==> config.mk <==
export PLATFORM = ihp-sg13g2
export DESIGN_NAME = serial_subtractor
export DESIGN_NICKNAME = d
export VERILOG_FILES = /design/src/rtl/serial_subtractor.sv
export SDC_FILE = /design/constraint.sdc
export NUM_CORES = 1
export LEC_CHECK = 0
export BUFFER_PORTS_ARGS = -buffer_cell sg13g2_buf_2
export CAP_MARGIN = 5
export CELL_PAD_IN_SITES_DETAIL_PLACEMENT = 2
export CELL_PAD_IN_SITES_GLOBAL_PLACEMENT = 2
export CORE_ASPECT_RATIO = 1.25
export CORE_MARGIN = 22
export CORE_UTILIZATION = 42
export DETAILED_ROUTE_END_ITERATION = 6
export HOLD_SLACK_MARGIN = 0.08
export PLACE_DENSITY_LB_ADDON = 0.1
export SETUP_SLACK_MARGIN = 0.02
export SYNTH_ARGS = -nofsm -noshare
export SYNTH_HDL_FRONTEND = slang
export SYNTH_SLANG_ARGS = --single-unit
==> constraint.sdc <==
create_clock -name clk -period 2.1 [get_ports clk]
set_clock_uncertainty 0.15 [all_clocks]
set_input_delay 0.42 -clock clk [delete_from_list [all_inputs] [get_ports clk]]
set_output_delay 0.42 -clock clk [all_outputs]
set_load 0.01 [all_outputs]
==> src/rtl/serial_subtractor.sv <==
// Bit-serial N-bit subtractor: {bout,diff} = a - b - bin, one bit per clock, LSB first.
// Define SERIAL_SUBTRACTOR_OVF_EN to add the registered signed-overflow output ovf.
module serial_subtractor #(
  parameter int N = 8
) (
  input  logic         clk,
  input  logic         rstN,
  input  logic         start_valid,
  output logic         start_ready,
  input  logic [N-1:0] a,
  input  logic [N-1:0] b,
  input  logic         bin,
  output logic         res_valid,
  input  logic         res_ready,
  output logic [N-1:0] diff,
  output logic         bout,
`ifdef SERIAL_SUBTRACTOR_OVF_EN
  output logic         ovf,
`endif
  output logic [1:0]   dbg_state
);

  localparam int CW = $clog2(N);

  typedef enum logic [1:0] {IDLE = 2'd0, RUN = 2'd1, DONE = 2'd2} state_t;

  state_t         state_q, state_d;
  logic [N-1:0]   a_q, b_q, diff_q;
  logic [CW-1:0]  cnt_q;
  logic           br_q, bout_q;
  logic           a_bit, b_bit, d_bit, br_nxt, last_bit;
`ifdef SERIAL_SUBTRACTOR_OVF_EN
  logic           ovf_q;
`endif

  // Single full-subtractor cell working on the LSBs of the operand shifters.
  assign a_bit    = a_q[0];
  assign b_bit    = b_q[0];
  assign d_bit    = a_bit ^ b_bit ^ br_q;
  assign br_nxt   = (~a_bit & b_bit) | (~(a_bit ^ b_bit) & br_q);
  assign last_bit = (cnt_q == CW'(N - 1));

  always_ff @(posedge clk or negedge rstN) begin
    if (!rstN) state_q <= IDLE;
    else       state_q <= state_d;
  end

  always_comb begin
    state_d = state_q;
    case (state_q)
      IDLE:    if (start_valid) state_d = RUN;
      RUN:     if (last_bit)    state_d = DONE;
      DONE:    if (res_ready)   state_d = IDLE;
      default: state_d = IDLE;
    endcase
  end

  always_comb begin
    start_ready = (state_q == IDLE);
    res_valid   = (state_q == DONE);
    dbg_state   = state_q;
  end

  always_ff @(posedge clk or negedge rstN) begin
    if (!rstN) begin
      a_q    <= '0;
      b_q    <= '0;
      br_q   <= 1'b0;
      cnt_q  <= '0;
      diff_q <= '0;
      bout_q <= 1'b0;
`ifdef SERIAL_SUBTRACTOR_OVF_EN
      ovf_q  <= 1'b0;
`endif
    end else begin
      case (state_q)
        IDLE: begin
          if (start_valid) begin
            a_q   <= a;
            b_q   <= b;
            br_q  <= bin;
            cnt_q <= '0;
          end
        end
        RUN: begin
          a_q    <= a_q >> 1;
          b_q    <= b_q >> 1;
          br_q   <= br_nxt;
          diff_q <= {d_bit, diff_q[N-1:1]};
          cnt_q  <= cnt_q + CW'(1);
          if (last_bit) begin
            bout_q <= br_nxt;
`ifdef SERIAL_SUBTRACTOR_OVF_EN
            // br_q here is the borrow into the sign bit.
            ovf_q  <= br_q ^ br_nxt;
`endif
          end
        end
        default: ;
      endcase
    end
  end

  assign diff = diff_q;
  assign bout = bout_q;
`ifdef SERIAL_SUBTRACTOR_OVF_EN
  assign ovf  = ovf_q;
`endif

endmodule

==> results.json, run 1 <==
{
  "status": "completed",
  "cts.hold.buffers_added": 0,
  "synth_area_um2": 2751,
  "worstSetupStartpoint": "dbg_state[0]",
  "area_delta_synth_final_pct": 13.72,
  "layout_common_cells": "33 x buf_2, 31 x mux2_1, 31 x dfrbpq_1, 11 x buf_1, 9 x buf_4",
  "num_vias": 1006,
  "drt-total-wl_um": 5060,
  "initial_core_util": 0.4394,
  "max_stage_delay_ns": 0.21,
  "dpl_worst_slack_ns": 0.6271,
  "grt_setup_unrepaired": "false",
  "grt_pass1_wl_um": 7941,
  "antenna_found_initial": 0,
  "slew_violations": 0,
  "required_ns": 1.53,
  "period_needed_ns": 1.405,
  "first_pass_iters": 3,
  "cpMaxStageDelayCell": "dfrbpq_1",
  "synth.largest_area_cell": "dfrbpq_1",
  "multiInputGateArea_um2": 1067,
  "finalNetCount": 188,
  "drc": 0,
  "ys_ff_latch": 31,
  "path_clk_slew_ns": 0.04,
  "grt_pass1_vias": 1159,
  "cp_cell_sequence": "buf_1, nor2b_1, buf_2",
  "grt_max_degree": 9,
  "fin_crit_sh": 0.6690,
  "clk_latency_ns": 0.22,
  "worst-path-max-fanout": 8,
  "min_path_cells": 2,
  "drive_above_1_share": 0.3193,
  "boundaryPins": 34,
  "max_slew_margin": 0.9066,
  "wl_per_cell_um": 30.48,
  "routed_via_density": 6.060,
  "dp_hpwl_um": 3986,
  "hold_path_class": "flop to flop",
  "drt_iter0_markers": 21,
  "track_usage": 0.04844,
  "critPathLaunchType": "flop",
  "synthTopCellsByArea": "dfrbpq_1 55%, mux2_1 20%, mux2_2 5.1%, o21ai_1 2.6%, buf_8 2.6%",
  "clockRootBuffer": "buf_4",
  "synth_cell_types": 26,
  "fin_area_um2": 3128,
  "num_rows": 23,
  "hold_viol_final": 0,
  "final_common_cell": "buf_2",
  "chipHeight_um": 134.5,
  "path_buf_inv": 2,
  "r2r-start": "dbg_state[1]",
  "hold_path_startpoint": "a_q[7]",
  "synth.avg_cell_area_um2": 23.31,
  "cts_resized": 0,
  "finalSetupTns_ns": 0,
  "maxCapViolCount": 0,
  "synth_top_area_frac": 0.5521,
  "fillers": 384,
  "fmax_mhz": 711.8,
  "postSynthCellCount": 118,
  "setup_slack_ns": 0.6951,
  "worstMarginPinSlew_ns": 0.2342,
  "die_area_um2": 15650,
  "gp_congestion": 0.5104,
  "cts.sinks": 31,
  "p_total_mw": 2.416,
  "placedInstanceArea_um2": 2992,
  "grt_overflow": 0,
  "coreArea_um2": 6260,
  "synth_nets": 139,
  "cts_tree": "built",
  "worst_hold_slack_ns": 0.1624,
  "powerDensity_nw_per_um2": 772.4,
  "post-cts-setup-buffer-count": 0,
  "ant_nets": 0,
  "regArea_um2": 1519,
  "numCtsBuffers": 9,
  "max-clock-path-buffers": 2,
  "h-tree-depth": 3,
  "cp.arrival_ns": 0.83,
  "antennaDiodeCount": 0,
  "crit_family": "buffers and inverters",
  "vdd.ir_drop.worst_mv": 3.552,
  "die_w_um": 116.4,
  "portBuffers": 33,
  "r2r_slack_ns": 0.77,
  "p_leak_nw": 209.3,
  "reg2reg_depth": 4,
  "cp_num_cells": 3,
  "drv_fanout": 0,
  "ys_seq_area_frac": 0.5521,
  "yosysWarnings": 1,
  "setup.worst_path.class": "flop to output pin",
  "cp-end-kind": "output pin",
  "setup_viol_count_final": 0,
  "n_tap_cell": 0
}
[worst min-delay path: stages, from the launching register on]
cell and delay [ns]:
dfrbpq_1 0.19, inv_1 0.04, o21ai_1 0.05
[state kept, by name, indices dropped and copies added, names as in the netlist]
| register | flops |
|---|---|
| a_q | 8 |
| b_q | 8 |
| cnt_q | 3 |
| diff | 8 |
| bout | 1 |
| dbg_state | 2 |
| br_q | 1 |
[routing by layer]
metal	routed length (um)	track usage
Metal2	3043	0.1366
Metal3	2001	0.06730
Metal4	15	0
Metal5	0	0
[cells in the mapped netlist]
| library cell | instances |
|---|---|
| a21oi_1 | 1 |
| a221oi_1 | 1 |
| a22oi_1 | 1 |
| and2_1 | 2 |
| buf_1 | 1 |
| buf_16 | 1 |
| buf_4 | 1 |
| buf_8 | 3 |
| dfrbpq_1 | 31 |
| inv_1 | 5 |
| mux2_1 | 31 |
| mux2_2 | 7 |
| nand2_1 | 5 |
| nand2b_1 | 2 |
| nand2b_2 | 1 |
| nand3_1 | 1 |
| nand4_1 | 2 |
| nor2_1 | 3 |
| nor2_2 | 2 |
| nor2b_1 | 3 |
| nor4_1 | 1 |
| o21ai_1 | 8 |
| or2_1 | 2 |
| or2_2 | 1 |
| xnor2_1 | 1 |
| xor2_1 | 1 |
[kinds of logic (layout without fill, tap and decap cells)]
family | Yosys count | in the layout | synth area share
DFF | 31 | 31 | 0.5521
and+or+nand+nor | 25 | 25 | 0.08311
xor gates and xnor gates | 2 | 2 | 0.01055
AOI/OAI and AO/OA | 11 | 11 | 0.03890
buffers and inverters | 11 | 59 | 0.06003
muxes | 38 | 38 | 0.2553
[layout make-up]
class                   instances  share of cell area
multi-input cells              76              0.3411
clock buffers                   9             0.04176
flip-flops and latches         31              0.4855
inverters                       5            0.008701
clock inverters                 1            0.001740
repair buffers                 44              0.1212
[final timing paths]
check,to
setup reg to reg,diff[4]
setup / recovery,res_valid
hold / removal,a_q[7]
hold reg to reg,a_q[7]
max in group asynchronous,a_q[3]
min in group asynchronous,bout
[per-stage QoR]
stage / std cells / util
5_1_grt: 166 / 0.4997
4_1_cts: 166 / 0.4997
6_report: 166 / 0.4997
3_5_place_dp: 156 / 0.4780
3_3_place_gp: 156 / 0.4780
2_1_floorplan: 118 / -
[power breakdown]
group	total [mW]	internal, mW	switching, mW
combinational	0.804	0.498	0.305
sequential	1.32	1.19	0.129
clock	0.296	0.158	0.138
total	2.42	1.84	0.573
Power figures use the tool's default switching activity.
==> run 2: changes to the inputs <==
--- a/config.mk
+++ b/config.mk
@@ -11,7 +11,7 @@
 export CELL_PAD_IN_SITES_GLOBAL_PLACEMENT = 2
 export CORE_ASPECT_RATIO = 1.25
 export CORE_MARGIN = 22
-export CORE_UTILIZATION = 42
+export CORE_UTILIZATION = 39
 export DETAILED_ROUTE_END_ITERATION = 6
 export HOLD_SLACK_MARGIN = 0.08
 export PLACE_DENSITY_LB_ADDON = 0.1
==> constraint.sdc (replaced) <==
create_clock -name clk -period 1.35 [get_ports clk]
set_clock_uncertainty 0.15 [all_clocks]
set_input_delay 0.27 -clock clk [delete_from_list [all_inputs] [get_ports clk]]
set_output_delay 0.27 -clock clk [all_outputs]
set_load 0.01 [all_outputs]
==> run 2 against run 1 <==
Flip-flop and latch count unchanged. Final cell count up 1.8%. Combinational power up 65%. Non-clock buffer count up 3. Wire length down 2.3%. Critical path type unchanged. Largest power group unchanged.
==> results.json, run 2 (synthesis results as in run 1) <==
{
  "seq_power_share": 0.533,
  "die_area_um2": 16430,
  "cts_resized": 0,
  "numCtsBuffers": 9,
  "pwr-share-clk": 0.118,
  "powerDensity_nw_per_um2": 1194,
  "required_ns": 0.93,
  "num_vias": 973,
  "cts.sinks": 31,
  "power_switching_uw": 881.8,
  "post-cts-setup-buffer-count": 0,
  "gp_congestion": 0.4970,
  "drive_above_1_share": 0.3314,
  "clk_latency_ns": 0.22,
  "p_int_mw": 2.947,
  "status": "completed",
  "fin_area_um2": 3208,
  "portBuffers": 33,
  "routed_via_density": 5.757,
  "first_pass_iters": 4,
  "initial_core_util": 0.4049,
  "grt_pass1_vias": 1171,
  "fillers": 430,
  "track_usage": 0.04532,
  "boundaryPins": 34,
  "n_tap_cell": 0,
  "setup_slack_ns": 0.1105,
  "fmax_mhz": 806.8,
  "h-tree-depth": 3,
  "hold_viol_final": 0,
  "drt_iter0_markers": 34,
  "cts_tree": "built",
  "fin_crit_sh": 0.9181,
  "hold_path_startpoint": "start_valid",
  "clockRootBuffer": "buf_4",
  "antenna_found_initial": 0,
  "grt_max_degree": 9,
  "switching_share": 0.2303,
  "cp.arrival_ns": 0.82,
  "finalSetupTns_ns": 0,
  "drc": 0,
  "drt-total-wl_um": 4946,
  "worst-path-max-fanout": 5,
  "grt_pass1_wl_um": 8013,
  "wl_per_cell_um": 29.27,
  "path_clk_slew_ns": 0.04,
  "vdd.ir_drop.worst_mv": 5.671,
  "max_slew_margin": 0.9029,
  "dpl_worst_slack_ns": 0.1228,
  "antennaDiodeCount": 0,
  "power_frac_comb": 0.348,
  "cp-end-kind": "output pin",
  "slew_violations": 0,
  "num_rows": 24,
  "maxCapViolCount": 0,
  "postLayoutCoreUtil": 0.4722,
  "drv_fanout": 0,
  "grt_setup_unrepaired": "false",
  "placedInstanceArea_um2": 3055,
  "final_common_cell": "buf_2",
  "dp_hpwl_um": 3889,
  "ant_nets": 0,
  "worstMarginPinSlew_ns": 0.2435,
  "die_w_um": 119.1,
  "layout_common_cells": "33 x buf_2, 31 x mux2_1, 31 x dfrbpq_1, 10 x buf_1, 9 x buf_4",
  "area_delta_synth_final_pct": 16.62,
  "grt_overflow": 0,
  "setup.worst_path.class": "flop to output pin",
  "p_leak_nw": 238.6,
  "coreArea_um2": 6793,
  "critPathLaunchType": "flop",
  "r2r-start": "dbg_state[1]",
  "finalNetCount": 191,
  "setup_viol_count_final": 0,
  "chipHeight_um": 137.9,
  "period_needed_ns": 1.239,
  "max-clock-path-buffers": 2,
  "hold_path_class": "input pin to flop",
  "worstSetupStartpoint": "dbg_state[1]",
  "p_total_mw": 3.829
}
run 2: cell types whose count changed in the layout (fill, tap and decap cells not counted), sizes merged:
cell         change
dlygate4sd3      +1
buf              +2
run 2: metrics by stage:
| stage | hold slack (ns) | instances |
|---|---|---|
| 2_1_floorplan | 0.1261 | 118 |
| 3_3_place_gp | 0.1470 | 158 |
| 3_5_place_dp | 0.1470 | 158 |
| 4_1_cts | 0.08142 | 168 |
| 5_1_grt | 0.1015 | 169 |
| 6_report | 0.1021 | 169 |
run 2: final timing paths:
kind	endpoint	slack, ns	cells after the start
worst max-delay path	res_valid	0.11	3
worst min-delay path	a_q[7]	0.10	3
worst max register to register	a_q[6]	0.23	4
worst min register to register	a_q[7]	0.16	2
max in group asynchronous	a_q[1]	0.59	2
min in group asynchronous	br_q	0.15	1
run 2: metal layers:
layer	wire length [um]	global-route usage
Metal4	8	0
Metal5	0	0
Metal2	2875	0.1192
Metal3	2062	0.06802
run 2: critical path, stage by stage (launching register included):
cell and delay, ns:
dfrbpq_1 0.23, buf_1 0.13, nor2b_1 0.14, buf_2 0.11
run 2: what timing repair did:
action / CTS / global route
hold buffers: 0 / 1
endpoints found under the hold margin: 0 / 1
setup endpoints to repair: 0 / 0
run 2: power by group through the flow:
stage / logic, mW / clock network [mW] / registers, mW
4_1_cts: 1.37 / 0.468 / 2.05
2_1_floorplan: 1.05 / 0 / 2.03
3_5_place_dp: 1.36 / 0 / 2.06
6_report: 1.33 / 0.453 / 2.04
3_3_place_gp: 1.32 / 0 / 2.05
5_1_grt: 1.46 / 0.504 / 2.09
run 2: cell type report:
cell class                 count  area, um^2  share of cell area
clock inverter                 1       5.443            0.001697
multi-input combinational     76        1067              0.3326
sequential                    31        1519              0.4734
timing repair buffer          47       459.0              0.1431
inverter                       5       27.22            0.008484
clock buffer                   9       130.6             0.04072
==> run 3: changes to the inputs <==
--- a/config.mk
+++ b/config.mk
@@ -10,8 +10,8 @@
 export CELL_PAD_IN_SITES_DETAIL_PLACEMENT = 2
 export CELL_PAD_IN_SITES_GLOBAL_PLACEMENT = 2
 export CORE_ASPECT_RATIO = 1.25
-export CORE_MARGIN = 22
 export CORE_UTILIZATION = 39
+export CTS_CLUSTER_SIZE = 6
 export DETAILED_ROUTE_END_ITERATION = 6
 export HOLD_SLACK_MARGIN = 0.08
 export PLACE_DENSITY_LB_ADDON = 0.1
==> run 3 against run 2 <==
Critical path depth is the same. Fmax grew 0.65%. Flip-flop and latch count did not move. Count of clock-buffer cells in the layout stayed put. Via count decreased by 0.51%. First-iteration DRC count grew 65%. Combinational power down 6%. Critical path type unchanged. Largest cell class unchanged.
==> results.json, run 3 (synthesis results as in run 1) <==
{
  "num_vias": 968,
  "finalNonFillerCells": 166,
  "cts.sinks": 31,
  "max-clock-path-buffers": 2,
  "drv_fanout": 0,
  "die_area_um2": 14190,
  "hold_path_class": "input pin to flop",
  "initial_core_util": 0.4075,
  "worstMarginPinSlew_ns": 0.2280,
  "h-tree-depth": 3,
  "wl_per_cell_um": 28.84,
  "fin_crit_sh": 0.9122,
  "fmax_mhz": 812.0,
  "p_leak_nw": 239.1,
  "cts_tree": "built",
  "grt_overflow": 0,
  "grt_pass1_vias": 1129,
  "die_w_um": 110.1,
  "maxCapViolCount": 0,
  "post-place-cells": 157,
  "finalNetCount": 188,
  "cp.arrival_ns": 0.81,
  "path_clk_slew_ns": 0.03,
  "finalSetupTns_ns": 0,
  "cp-end-kind": "output pin",
  "dr_wl_metal3_um": 1843,
  "period_needed_ns": 1.232,
  "clockRootBuffer": "buf_4",
  "first_pass_iters": 3,
  "vdd.ir_drop.worst_mv": 6.112,
  "metal2Wirelength_um": 2936,
  "drt_iter0_markers": 56,
  "status": "completed",
  "hold_viol_final": 0,
  "num_rows": 24,
  "drive_above_1_share": 0.3434,
  "grt_pass1_wl_um": 7459,
  "post-cts-setup-buffer-count": 0,
  "final_common_cell": "buf_2",
  "chipHeight_um": 128.9,
  "n_tap_cell": 0,
  "coreArea_um2": 6750,
  "layout_common_cells": "36 x buf_2, 31 x mux2_1, 31 x dfrbpq_1, 10 x buf_4, 8 x o21ai_1",
  "clk_latency_ns": 0.22,
  "setup_viol_count_final": 0,
  "powerDensity_nw_per_um2": 1194,
  "antennaDiodeCount": 0,
  "wl_metal4_um": 7,
  "r2r_slack_ns": 0.20,
  "setup.worst_path.class": "flop to output pin",
  "ant_nets": 0,
  "cts.hold.buffers_added": 0,
  "area_delta_synth_final_pct": 14.18,
  "max_slew_margin": 0.9091,
  "grt_max_degree": 9,
  "drc": 0,
  "worst-path-max-fanout": 6,
  "gp_congestion": 0.4903,
  "drt-total-wl_um": 4787,
  "required_ns": 0.93,
  "grt_setup_unrepaired": "false",
  "routed_via_density": 5.831,
  "track_usage": 0.05171,
  "numCtsBuffers": 9,
  "portBuffers": 33,
  "slew_violations": 0,
  "critPathLaunchType": "flop",
  "dp_hpwl_um": 3841,
  "boundaryPins": 34,
  "antenna_found_initial": 0
}
run 3: changes by cell type in the layout (fill, tap and decap cells not counted), sizes merged:
cell / previous run / this run
dlygate4sd3: 1 / 0
buf: 55 / 53
run 3: what timing repair did:
item,in CTS,in global routing
pin swaps,0,0
endpoints found under the setup margin,1,1
gates resized for setup,1,1
run 3: worst max-delay path, cell delays in order (launching register included):
cell      delay, ns
dfrbpq_1       0.23
buf_1          0.15
nor2_1         0.10
buf_2          0.11
run 3: report_power, final:
part,switching [mW],total (mW),internal [mW]
clock network,0.205,0.451,0.245
logic,0.461,1.25,0.788
registers,0.203,2.05,1.85
run 3: layout make-up:
type / instances / area (um^2)
Clock inverter: 1 / 5.443
Sequential cell: 31 / 1519
Multi-Input combinational cell: 76 / 1067
Inverter: 5 / 27.22
Fill cell: 432 / 3609
Timing Repair Buffer: 44 / 391.9
Clock buffer: 9 / 130.6
run 3: final timing paths:
path,from,endpoint,depth (start not counted)
min in group asynchronous,rstN,cnt_q[2],1
min,a[7],a_q[7],3
min reg2reg,diff[7],diff[7],2
max reg2reg,dbg_state[1],a_q[4],4
max in group asynchronous,rstN,dbg_state[0],2
max,dbg_state[0],start_ready,3
run 3: per-stage QoR:
| step | setup WS (ns) | utilization | cell area, um^2 | hold WS [ns] | power, mW |
|---|---|---|---|---|---|
| 2_1_floorplan | 0.2453 | - | 2751 | 0.1261 | 3.085 |
| 3_3_place_gp | 0.1947 | 0.4452 | 3005 | 0.1433 | 3.284 |
| 3_5_place_dp | 0.1576 | 0.4452 | 3005 | 0.1458 | 3.347 |
| 4_1_cts | 0.03774 | 0.4656 | 3143 | 0.09717 | 3.808 |
| 5_1_grt | 0.03423 | 0.4653 | 3141 | 0.1016 | 3.970 |
| 6_report | 0.1185 | 0.4653 | 3141 | 0.1095 | 3.750 |
run 3: metal layers:
layer	share of wire	track usage	vias to the layer above
Metal5	0	0	-
Metal4	0.0015	0	0
Metal3	0.39	0.06853	2
Metal2	0.61	0.1513	432
Metal1	-	-	534
